$ cat src/rtl/guess_if.sv
// Keyboard-side bundle of guess_input: raw PS/2 lines and game-state context in,
// letter load / repeat / frame-error pulses out.
interface guess_if;
  logic        ps2_clk;
  logic        ps2_data;
  logic        enable;
  logic [25:0] current_state;
  logic        load;
  logic [4:0]  load_x;
  logic        repeat_guess;
  logic        frame_err;

  modport master (
    output ps2_clk, ps2_data, enable, current_state,
    input  load, load_x, repeat_guess, frame_err
  );

  modport slave (
    input  ps2_clk, ps2_data, enable, current_state,
    output load, load_x, repeat_guess, frame_err
  );
endinterface

$ cat src/rtl/guess_input.sv
// PS/2 Set-2 receiver that turns letter make codes A-Z into a one-cycle load of a 5-bit index.
// Optional macro GUESS_DUP_FILTER_EN: letters already set in current_state pulse repeat_guess instead.
module guess_input #(
  parameter int unsigned TIMEOUT_CYCLES = 50000
) (
  input logic   clk,
  input logic   reset,
  guess_if.slave bus
);

  localparam int unsigned TO_W  = $clog2(TIMEOUT_CYCLES + 1);
  localparam int unsigned IDX_W = 5;

  typedef enum logic [1:0] {
    S_IDLE,
    S_DATA,
    S_PARITY,
    S_STOP
  } state_t;

  state_t             state, state_nxt;
  logic [1:0]         clk_sync, data_sync;
  logic [2:0]         bit_cnt, bit_cnt_nxt;
  logic [7:0]         shift_q, shift_nxt;
  logic               par_q, par_nxt;
  logic [TO_W-1:0]    to_cnt, to_nxt;
  logic               brk, brk_nxt;
  logic               ext, ext_nxt;
  logic               load_q, load_nxt;
  logic [IDX_W-1:0]   load_x_q, load_x_nxt;
  logic               rep_q, rep_nxt;
  logic               err_q, err_nxt;

  logic               fall_c;
  logic               bit_c;
  logic [IDX_W:0]     lk_c;

  // Set-2 make code to {valid, letter index}
  function automatic logic [IDX_W:0] lookup(input logic [7:0] code);
    logic [IDX_W:0] r;
    case (code)
      8'h1C: r = {1'b1, 5'd0};
      8'h32: r = {1'b1, 5'd1};
      8'h21: r = {1'b1, 5'd2};
      8'h23: r = {1'b1, 5'd3};
      8'h24: r = {1'b1, 5'd4};
      8'h2B: r = {1'b1, 5'd5};
      8'h34: r = {1'b1, 5'd6};
      8'h33: r = {1'b1, 5'd7};
      8'h43: r = {1'b1, 5'd8};
      8'h3B: r = {1'b1, 5'd9};
      8'h42: r = {1'b1, 5'd10};
      8'h4B: r = {1'b1, 5'd11};
      8'h3A: r = {1'b1, 5'd12};
      8'h31: r = {1'b1, 5'd13};
      8'h44: r = {1'b1, 5'd14};
      8'h4D: r = {1'b1, 5'd15};
      8'h15: r = {1'b1, 5'd16};
      8'h2D: r = {1'b1, 5'd17};
      8'h1B: r = {1'b1, 5'd18};
      8'h2C: r = {1'b1, 5'd19};
      8'h3C: r = {1'b1, 5'd20};
      8'h2A: r = {1'b1, 5'd21};
      8'h1D: r = {1'b1, 5'd22};
      8'h22: r = {1'b1, 5'd23};
      8'h35: r = {1'b1, 5'd24};
      8'h1A: r = {1'b1, 5'd25};
      default: r = {1'b0, 5'd0};
    endcase
    return r;
  endfunction

  assign fall_c = clk_sync[1] & ~clk_sync[0];
  assign bit_c  = data_sync[1];
  assign lk_c   = lookup(shift_q);

  assign bus.load         = load_q;
  assign bus.load_x       = load_x_q;
  assign bus.repeat_guess = rep_q;
  assign bus.frame_err    = err_q;

`ifndef GUESS_DUP_FILTER_EN
  logic unused_state;
  assign unused_state = ^bus.current_state;
`endif

  // State and output registers; synchronizers idle high so reset cannot fake an edge
  always_ff @(posedge clk) begin
    if (reset) begin
      state     <= S_IDLE;
      clk_sync  <= 2'b11;
      data_sync <= 2'b11;
      bit_cnt   <= 3'd0;
      shift_q   <= 8'd0;
      par_q     <= 1'b0;
      to_cnt    <= TO_W'(0);
      brk       <= 1'b0;
      ext       <= 1'b0;
      load_q    <= 1'b0;
      load_x_q  <= IDX_W'(0);
      rep_q     <= 1'b0;
      err_q     <= 1'b0;
    end else begin
      state     <= state_nxt;
      clk_sync  <= {clk_sync[0], bus.ps2_clk};
      data_sync <= {data_sync[0], bus.ps2_data};
      bit_cnt   <= bit_cnt_nxt;
      shift_q   <= shift_nxt;
      par_q     <= par_nxt;
      to_cnt    <= to_nxt;
      brk       <= brk_nxt;
      ext       <= ext_nxt;
      load_q    <= load_nxt;
      load_x_q  <= load_x_nxt;
      rep_q     <= rep_nxt;
      err_q     <= err_nxt;
    end
  end

  // Frame receiver, timeout and byte decode
  always_comb begin
    state_nxt   = state;
    bit_cnt_nxt = bit_cnt;
    shift_nxt   = shift_q;
    par_nxt     = par_q;
    to_nxt      = to_cnt;
    brk_nxt     = brk;
    ext_nxt     = ext;
    load_nxt    = 1'b0;
    load_x_nxt  = load_x_q;
    rep_nxt     = 1'b0;
    err_nxt     = 1'b0;

    if (fall_c) begin
      to_nxt = TO_W'(0);
      case (state)
        S_IDLE: begin
          if (!bit_c) begin
            state_nxt   = S_DATA;
            bit_cnt_nxt = 3'd0;
          end else begin
            err_nxt = 1'b1;
            brk_nxt = 1'b0;
            ext_nxt = 1'b0;
          end
        end
        S_DATA: begin
          shift_nxt   = {bit_c, shift_q[7:1]};
          bit_cnt_nxt = bit_cnt + 3'd1;
          if (bit_cnt == 3'd7) state_nxt = S_PARITY;
        end
        S_PARITY: begin
          par_nxt   = bit_c;
          state_nxt = S_STOP;
        end
        S_STOP: begin
          state_nxt = S_IDLE;
          if (bit_c && (^{shift_q, par_q})) begin
            if (shift_q == 8'hF0) begin
              brk_nxt = 1'b1;
            end else if (shift_q == 8'hE0) begin
              ext_nxt = 1'b1;
            end else if (brk || ext) begin
              brk_nxt = 1'b0;
              ext_nxt = 1'b0;
            end else if (lk_c[IDX_W] && bus.enable) begin
`ifdef GUESS_DUP_FILTER_EN
              if (bus.current_state[lk_c[IDX_W-1:0]]) begin
                rep_nxt = 1'b1;
              end else begin
                load_nxt   = 1'b1;
                load_x_nxt = lk_c[IDX_W-1:0];
              end
`else
              load_nxt   = 1'b1;
              load_x_nxt = lk_c[IDX_W-1:0];
`endif
            end
          end else begin
            err_nxt = 1'b1;
            brk_nxt = 1'b0;
            ext_nxt = 1'b0;
          end
        end
        default: state_nxt = S_IDLE;
      endcase
    end else if (state != S_IDLE) begin
      // A stalled keyboard must not wedge the receiver mid-frame
      if (to_cnt >= TO_W'(TIMEOUT_CYCLES - 1)) begin
        err_nxt   = 1'b1;
        state_nxt = S_IDLE;
        brk_nxt   = 1'b0;
        ext_nxt   = 1'b0;
        to_nxt    = TO_W'(0);
      end else begin
        to_nxt = to_cnt + TO_W'(1);
      end
    end else begin
      to_nxt = TO_W'(0);
    end
  end

endmodule

$ cat src/flat_wrapper.sv
// flat-port wrapper written by rule: the top's interface ports become plain ports
module guess_input_flat 
#(
  parameter int unsigned TIMEOUT_CYCLES = 50000
)
  (clk, reset, bus_ps2_clk, bus_ps2_data, bus_enable, bus_current_state, bus_load, bus_load_x, bus_repeat_guess, bus_frame_err);
  guess_if bus_i ();
  input logic clk;
  input logic reset;
  input wire logic [$bits(bus_i.ps2_clk)-1:0] bus_ps2_clk;
  input wire logic [$bits(bus_i.ps2_data)-1:0] bus_ps2_data;
  input wire logic [$bits(bus_i.enable)-1:0] bus_enable;
  input wire logic [$bits(bus_i.current_state)-1:0] bus_current_state;
  output wire logic [$bits(bus_i.load)-1:0] bus_load;
  output wire logic [$bits(bus_i.load_x)-1:0] bus_load_x;
  output wire logic [$bits(bus_i.repeat_guess)-1:0] bus_repeat_guess;
  output wire logic [$bits(bus_i.frame_err)-1:0] bus_frame_err;
  assign bus_i.ps2_clk = bus_ps2_clk;
  assign bus_i.ps2_data = bus_ps2_data;
  assign bus_i.enable = bus_enable;
  assign bus_i.current_state = bus_current_state;
  assign bus_load = bus_i.load;
  assign bus_load_x = bus_i.load_x;
  assign bus_repeat_guess = bus_i.repeat_guess;
  assign bus_frame_err = bus_i.frame_err;
  guess_input #(.TIMEOUT_CYCLES(TIMEOUT_CYCLES)) u_core (.clk(clk), .reset(reset), .bus(bus_i));
endmodule
$ cat config.mk
export PLATFORM = ihp-sg13g2
export DESIGN_NAME = guess_input_flat
export DESIGN_NICKNAME = d
export VERILOG_FILES = /design/src/rtl/guess_if.sv /design/src/rtl/guess_input.sv /design/src/flat_wrapper.sv
export SDC_FILE = /design/constraint.sdc
export NUM_CORES = 1
export LEC_CHECK = 0
export CORE_UTILIZATION = 63
export DETAILED_ROUTE_END_ITERATION = 10
export DONT_BUFFER_PORTS = 1
export PLACE_DENSITY = 0.82
export SYNTH_ARGS = -nofsm -noshare
export SYNTH_HDL_FRONTEND = slang
export SYNTH_SLANG_ARGS = --single-unit
$ cat constraint.sdc
create_clock -name clk -period 2.1 [get_ports clk]
set_clock_uncertainty 0.2 [all_clocks]
set_input_delay 0.315 -clock clk [delete_from_list [all_inputs] [get_ports clk]]
set_output_delay 0.315 -clock clk [all_outputs]
set_load 0.005 [all_outputs]
==> impl_metrics.ini, run 1 <==
[logic_synthesis]
synth_area_per_cell_sq_um = 14.6
yosysWarnings = 1
ys_seq_elements = 49
syn_inst = 380
ys_seq_area_share_pct = 43.3
syn-cell-area_sq_mm = 0.00554
synth.distinct_cells = 33

[detailed_routing]
via_per_inst = 6.13
dr_total_vias = 2776
dr.first_iter.drc_count = 198
wl_metal2_mm = 4.84
wl_mm = 9.70
ant_nets = 0
wl_per_cell_um = 21.4
drc = 0
wl_metal4_um = 545
wl_metal3_mm = 4.26
firstDrtPassIters = 4

[floorplan]
die-area_sq_mm = 0.0166
coreArea_sq_mm = 0.00845
start_util_pct = 65.5
die_h_um = 129
fp.dieW_um = 129
rows = 24
pin_count = 39
tap_cells = 0

[worst_setup_path]
crit_arrival_ns = 1.71
worstPathCellList = dlygate4sd3_1, buf_1, buf_1, a21oi_1, nand2b_1, nand2_1, a221oi_1, o21ai_1
crit_family = buffers and inverters
r2r_slack_ns = 0.29
r2r-start = u_core.state[0]
crit_slowest_cell = dlygate4sd3_1
path_max_fanout = 24
crit_buf_inv = 3
worstPathRequired_ns = 1.99
critPathCaptureType = register
max_stage_delay_ns = 0.43
critPathLaunchType = primary input
critPathKind = primary input to register
path_common_cell = buf_1
rr_worst_depth = 8

[placement]
dp_hpwl_mm = 7.17
dp_slack_ns = 0.326
routabilityCongestion = 0.486
numPortBuffers = 0
dp_cells = 428

[grt]
grt_pass1_vias = 2698
grt_util_all_layers_pct = 8.44
grt_pass1_wl_mm = 15.9
antenna_found_initial = 0
grt_start_max_net_pins = 26
grt_remaining_overflow = 0

[outcome]
status = complete, no violations

[run]
cap_violations = 0

[cells_and_area]
n_antenna_cell = 0
fin_cells = 453
layout_commonest_cell = nor2_1
layout_common_cells = nor2_1, dfrbpq_1, tiehi
drive_above_1_share_pct = 3.53
syn_to_final_growth_pct = 11.1
final_nets = 479

[cts]
htreeDepth = 3
clk_pin_slew_ns = 0.05
clk_path_buf_depth = 2
cts-root-buf = buf_4
clock-sinks = 49
clock_latency_ns = 0.24
cts_tree = built
numCtsBuffers = 9
cts_setup_buffers = 0

[sta]
finalHoldViolations = 0
fmax_mhz = 551
drv_fanout = 0
fin_ws_ns = 0.285
finalCriticalPeriod_ns = 1.82
setup_viol = 0
finalMaxSlewViolations = 0
worst_pin_slew_ns = 0.302
slew_headroom_pct = 87.9
hold_ws_ns = 0.0347
rsz0062_at_grt = no
finalCritPeriodShare_pct = 86.5
tns_ns = 0

[power_and_ir_drop]
total_power_mw = 1.68
peakVddDrop_mv = 3.26
p_leak_nw = 163
powerDensity_mw_per_mm2 = 273

[worst_hold_path]
min_to = u_core.bus.frame_err
whs_path_depth = 2
hp-class = primary input to register
worstHoldStart = reset
## stage by stage
stage          util [%]  instance area (sq um)
2_1_floorplan         -                   5890
3_3_place_gp       69.4                   5860
3_5_place_dp       69.4                   5860
4_1_cts            72.4                   6110
5_1_grt            72.8                   6150
6_report           72.8                   6150
## synth_stat cells (all sizes together)
master,number,share of area (%)
nor2,51,6.7
or3,2,0.46
dfrbpq,49,43
a22oi,4,0.78
inv,11,1.1
and3,1,0.23
o21ai,26,4.3
nand2,30,3.9
nand4,11,2.2
or2,9,1.5
a21oi,33,5.5
nand2b,12,2.2
mux2,7,2.3
xor2,7,1.8
tiehi,1,0.13
a221oi,10,2.6
nor3,22,3.6
nand3b,2,0.46
nor2b,20,3.4
buf,23,3.4
and4,2,0.52
tielo,1,0.13
and2,6,0.98
nand3,16,2.6
nor4,6,1.2
xnor2,15,3.9
a21o,3,0.69
## final cells by class
type / count / area, sq um
fill: 421 / 2300
sequential: 49 / 2400
tie: 50 / 363
timing repair buffer: 32 / 288
clock buffer: 9 / 131
inverter: 11 / 59.9
clock inverter: 7 / 38.1
multi-input combinational: 295 / 2870
## cells by family after synthesis
family	after synthesis	synth area share, %
AND/OR/NAND/NOR	190	29.9
AO/OA/AOI/OAI	76	13.9
flip-flops	49	43.3
buffers and inverters	34	4.52
multiplexers	7	2.29
XOR/XNOR	22	5.77
other	2	0.262
## routing by layer
| layer | up-vias | GRT usage (%) | share of wire, % |
|---|---|---|---|
| Metal5 | - | 0 | 0.56 |
| Metal1 | 1441 | - | - |
| Metal3 | 118 | 13.3 | 44 |
| Metal4 | 5 | 0.259 | 5.6 |
| Metal2 | 1212 | 21.2 | 50 |
## where the power goes
| group | switching [mW] | total [mW] | internal [mW] |
|---|---|---|---|
| clock | 0.205 | 0.374 | 0.168 |
| sequential | 0.00330 | 1.26 | 1.26 |
| combinational | 0.0315 | 0.0484 | 0.0169 |
| total | 0.240 | 1.68 | 1.44 |
## how the worst max path moves through the flow
stage | from | endpoint | slack (ns) | cells past startpoint
detailed placement | u_core.state[0] | register | 0.33 | 8
floorplan | u_core.shift_q[1] | u_core.bus.load_x[0] | 0.63 | 8
global route | u_core.state[0] | register | 0.13 | 8
finish | reset | register | 0.28 | 8
CTS | u_core.state[0] | register | 0.29 | 8
global placement | u_core.state[0] | register | 0.33 | 8
## timing repair
| item | in CTS | in global routing |
|---|---|---|
| endpoints found under the hold margin | 23 | 2 |
| resized for setup | 0 | 0 |
| hold buffers | 5 | 1 |
(Power assumes the default switching activity.)
==> inputs of run 2 (changes only) <==
Settings changed: ABC_AREA set to 1, CORE_UTILIZATION 63 to 62, PLACE_DENSITY 0.82 to 0.81, SKIP_CTS_REPAIR_TIMING set to 1.
==> run 2 against run 1 <==
Net effect:
- register-to-register slack got worse by 0.11 ns
- critical path depth increased by 5
- non-clock buffer count decreased by 20
- routed wire length decreased by 27%
- combinational power increased by 26%
- sequential share of layout area increased by 4.9 points
- clock power decreased by 1%
- core utilization decreased by 1.7 points
- design area decreased by 11%
- largest cell class is now sequential cells
- highest routed layer is now Metal4
==> impl_metrics.ini, run 2 <==
[outcome]
status = complete, no violations

[logic_synthesis]
ys.flop_type = dfrbpq_1
syn_inst = 351
synth_top_area_cell = dfrbpq_1
syn-cell-area_sq_mm = 0.00490
ys_top_cells_by_count = nand2_1, dfrbpq_1, inv_1
synth_area_per_cell_sq_um = 14.0
synth_top_area_share_pct = 48.9
ys_seq_elements = 49
yosysWarnings = 1
ys_top_cells_by_area = dfrbpq_1, nand2_1, nor2_1, inv_1, o21ai_1
synth.distinct_cells = 31
ys_seq_area_share_pct = 48.9
yosysMostFrequentCell = nand2_1

[cts]
cts-root-buf = buf_4
numCtsBuffers = 9
cts_tree = built
htreeDepth = 3
clock_latency_ns = 0.23
clk_pin_slew_ns = 0.05
clk_path_buf_depth = 2
clock-sinks = 49

[run]
cap_violations = 0

[detailed_routing]
ant_nets = 0
drc = 0
dr_total_vias = 2274
firstDrtPassIters = 4
via_per_inst = 5.43
wl_per_cell_um = 16.8
dr.first_iter.drc_count = 123
wl_mm = 7.04

[grt]
grt_util_all_layers_pct = 6.63
grt_remaining_overflow = 0
grt_start_max_net_pins = 9
grt_pass1_vias = 2280
antenna_found_initial = 0
grt_pass1_wl_mm = 12.1

[sta]
finalMaxSlewViolations = 0
fin_ws_ns = 0.181
finalHoldViolations = 0
rsz0062_at_grt = yes
finalCritPeriodShare_pct = 91.4
drv_fanout = 0
setup_viol = 0
finalCriticalPeriod_ns = 1.92
slew_headroom_pct = 86.1
worst_pin_slew_ns = 0.349
fmax_mhz = 521

[cells_and_area]
layout_commonest_cell = nand2_1
layout_common_cells = nand2_1, inv_1, dfrbpq_1, tiehi, nor2_1
fin_cells = 419
drive_above_1_share_pct = 7.40
fillCellCount = 388
final_nets = 445
area.sequential_sq_mm = 0.00240
n_antenna_cell = 0
syn_to_final_growth_pct = 11.4
multiInputGateArea_sq_mm = 0.00214

[worst_setup_path]
worstPathCellList = inv_1, nand2_1, inv_1, nand2_2, buf_2, o21ai_1, a21oi_1, nor3_1, inv_1, nor3_1, inv_1, o21ai_1, a21o_1
worstPathRequired_ns = 2.01
max_stage_delay_ns = 0.23
critPathKind = register to register
critPathCaptureType = register
crit_slowest_cell = dfrbpq_1
path_max_fanout = 7
path_common_cell = inv_1
critPathLaunchType = register
crit_arrival_ns = 1.83
r2r_slack_ns = 0.18

[power_and_ir_drop]
powerDensity_mw_per_mm2 = 311
p_leak_nw = 157
peakVddDrop_mv = 3.64

[floorplan]
die-area_sq_mm = 0.0154
rows = 23
die_h_um = 124
tap_cells = 0
fp.dieW_um = 124
pin_count = 39
start_util_pct = 63.9
coreArea_sq_mm = 0.00768

[worst_hold_path]
hp-class = primary input to register

[placement]
routabilityCongestion = 0.454
dp_cells = 400
dp_slack_ns = 0.164
dp_hpwl_mm = 5.59
numPortBuffers = 0
run 2: cell count changes in the layout (fill, tap and decap cells not counted), moves of 7 or more:
cell,delta
nor2_1,-14
or2_1,-9
buf_1,-17
mux2_1,-7
a21oi_1,-16
inv_1,+35
nand2_1,+39
xnor2_1,-11
nor2b_1,-8
a221oi_1,-9
run 2: logic make-up after synthesis:
group	count (synthesis)	synth area share, %
XOR/XNOR	7	2.07
other	2	0.296
flip-flops	49	48.9
AO/OA/AOI/OAI	45	8.99
AND/OR/NAND/NOR	191	32.4
buffers and inverters	57	7.25
run 2: per-layer routing:
metal | wire length (um) | GRT usage, % | vias up
Metal1 | - | - | 1237
Metal2 | 3980 | 17.5 | 990
Metal3 | 2900 | 10.0 | 47
Metal4 | 164 | 0 | 0
Metal5 | 0 | 0 | -
run 2: worst max-delay path: cells and delay by family (launching register included):
kind | cells | cell delay [ns]
buffers and inverters | 5 | 0.47
AOI/OAI and AO/OA | 4 | 0.36
and+or+nand+nor | 4 | 0.55
DFF | 1 | 0.23
run 2: area by class of cell:
class,count,share of cell area (%)
Multi-Input combinational cell,243,39.2
Clock inverter,7,0.697
Timing Repair Buffer,12,2.12
Tie cell,50,6.64
Sequential cell,49,43.9
Inverter,49,4.98
Clock buffer,9,2.39
run 2: final timing paths:
path | startpoint | cells past startpoint | end
setup reg to reg | u_core.state[1] | 13 | register
hold / removal | bus_enable | 2 | u_core.bus.load
hold reg to reg | u_core.data_sync[0] | 1 | u_core.data_sync[1]
setup / recovery | u_core.state[1] | 13 | register
run 2: metrics by stage:
stage	utilization (%)	hold slack (ns)	setup TNS [ns]	instance area (sq um)	total power [mW]
2_1_floorplan	-	0.0456	0	5250	1.33
3_3_place_gp	68.2	0.0564	0	5230	1.34
3_5_place_dp	68.2	0.0733	0	5230	1.34
4_1_cts	70.4	-0.0618	0	5400	1.70
5_1_grt	71.2	0.0286	-0.0134	5460	1.75
6_report	71.2	0.0479	0	5460	1.70
run 2: where the power goes:
group / total [mW] / switching [mW] / internal (mW)
Combinational: 0.0610 / 0.0427 / 0.0182
Clock: 0.369 / 0.201 / 0.168
Sequential: 1.27 / 0.00468 / 1.26
==> inputs of run 3 (changes only) <==
Settings changed: CORE_UTILIZATION 62 to 50, PLACE_DENSITY 0.81 to 0.67.
==> run 3 against run 2 <==
Net effect:
- first-iteration DRC count increased by 50%
- hold slack improved by 0.043 ns
- count of clock-buffer cells in the layout is the same
- global-route usage down 0.86 points
- fmax up 2.2%
- critical path depth shrank 1
- combinational power hardly changed
- sequential share of layout area shrank 0.29 points
- largest cell class unchanged
- largest power group unchanged
==> impl_metrics.ini, run 3 (synthesis gave the netlist of run 2 again) <==
[cts]
clock_latency_ns = 0.23
cts-root-buf = buf_4
clock-sinks = 49
cts_tree = built
clk_pin_slew_ns = 0.05
clk_path_buf_depth = 2
htreeDepth = 3
numCtsBuffers = 9

[worst_setup_path]
crit_slowest_cell = dfrbpq_1
crit_buf_inv = 4
r2r_slack_ns = 0.22
critPathCaptureType = register
rr_worst_depth = 12
critPathKind = register to register
worstPathCellList = inv_1, nand2_1, inv_1, nand2_2, buf_2, o21ai_1, a21oi_2, inv_1, nor2_1, nand3_1, a21oi_1, nand2b_1
max_stage_delay_ns = 0.24
path_common_cell = inv_1
critPathLaunchType = register
crit_arrival_ns = 1.79
r2r-start = u_core.state[1]
crit_family = simple AND/OR/NAND/NOR gates
worstPathRequired_ns = 2.01
path_max_fanout = 8

[power_and_ir_drop]
clkPwrFrac_pct = 22.1
p_seq_share_pct = 74.3
power_frac_comb_pct = 3.6
peakVddDrop_mv = 3.80
p_switching_mw = 0.257
switching_share_pct = 15.1
total_power_mw = 1.71
powerDensity_mw_per_mm2 = 310
intPower_mw = 1.45
p_leak_nw = 248

[cells_and_area]
fillCellCount = 557
multiInputGateArea_sq_mm = 0.00215
layout_common_cells = nand2_1, inv_1, dfrbpq_1, tiehi, nor2_1
layout_commonest_cell = nand2_1
fin_cells = 423
final_nets = 449
area.sequential_sq_mm = 0.00240
syn_to_final_growth_pct = 12.2
drive_above_1_share_pct = 7.57
n_antenna_cell = 0

[sta]
fmax_mhz = 532
slew_headroom_pct = 87.1
worst_pin_slew_ns = 0.324
finalHoldViolations = 0
drv_fanout = 0
finalCritPeriodShare_pct = 89.5
setup_viol = 0
finalCriticalPeriod_ns = 1.88
finalMaxSlewViolations = 0

[worst_hold_path]
worstHoldStart = u_core.clk_sync[0]
hp-class = register to register
whs_path_depth = 2
min_to = u_core.clk_sync[1]

[floorplan]
start_util_pct = 52.7
coreArea_sq_mm = 0.00930
fp.dieW_um = 134
tap_cells = 0
pin_count = 39
rows = 25
die-area_sq_mm = 0.0180
die_h_um = 134

[grt]
grt_pass1_wl_mm = 11.9
grt_remaining_overflow = 0
grt_start_max_net_pins = 9
grt_pass1_vias = 2258
antenna_found_initial = 0
grt_util_all_layers_pct = 5.77

[placement]
numPortBuffers = 0
dp_hpwl_mm = 5.52
dp_cells = 403
routabilityCongestion = 0.437

[detailed_routing]
firstDrtPassIters = 4
drc = 0
wl_metal3_mm = 3.20
wl_per_cell_um = 17.1
ant_nets = 0
wl_mm = 7.22
dr_total_vias = 2237
wl_metal2_mm = 3.89
dr.max_layer_used = Metal4
dr.first_iter.drc_count = 185
via_per_inst = 5.29
wl_metal4_um = 133

[run]
cap_violations = 0

[outcome]
status = complete, no violations
==> run 3: routing by layer <==
layer / vias to the layer above / GRT usage (%)
Metal5: - / 0
Metal3: 29 / 9.73
Metal4: 0 / 0
Metal1: 1246 / -
Metal2: 962 / 13.8
==> run 3: power groups by stage <==
stage | Combinational [mW] | Sequential [mW] | Clock, mW
finish | 0.0610 | 1.27 | 0.378
floorplan | 0.0457 | 1.28 | 0
global placement | 0.0534 | 1.29 | 0
detailed placement | 0.0541 | 1.29 | 0
global route | 0.0696 | 1.27 | 0.431
CTS | 0.0543 | 1.27 | 0.394
==> run 3: per-stage QoR <==
| stage | area [sq um] | utilization, % | worst slack, ns | setup TNS (ns) | hold slack [ns] |
|---|---|---|---|---|---|
| detailed placement | 5260 | 56.5 | 0.170 | 0 | 0.0662 |
| global route | 5500 | 59.2 | -0.00759 | -0.00759 | 0.102 |
| global placement | 5260 | 56.5 | 0.205 | 0 | 0.0599 |
| CTS | 5430 | 58.3 | 0.152 | 0 | -0.0756 |
| floorplan | 5250 | - | 0.518 | 0 | 0.0456 |
| finish | 5500 | 59.2 | 0.222 | 0 | 0.0909 |
==> run 3: how the worst max path moves through the flow <==
stage | start | to | slack (ns) | depth (start not counted)
after global placement | u_core.state[1] | register | 0.20 | 14
after detailed placement | u_core.state[1] | register | 0.17 | 13
final | u_core.state[1] | register | 0.22 | 12
after global routing | u_core.state[1] | register | -0.008 | 16
after CTS | u_core.state[1] | register | 0.15 | 13
after floorplan | u_core.shift_q[7] | u_core.bus.load_x[0] | 0.52 | 12
==> run 3: area by class of cell <==
cell class,instances,share of cell area [%]
clock buffer,9,2.37
clock inverter,7,0.693
inverter,49,4.95
multi-input combinational,243,39.1
sequential,49,43.6
tie,50,6.60
timing repair buffer,16,2.64
==> run 3: worst reg2reg max path, stage by stage (launching register included) <==
cell,delay [ns]
dfrbpq_1,0.24
inv_1,0.07
nand2_1,0.06
inv_1,0.09
nand2_2,0.07
buf_2,0.15
o21ai_1,0.09
a21oi_2,0.14
inv_1,0.11
nor2_1,0.20
nand3_1,0.15
a21oi_1,0.10
nand2b_1,0.08
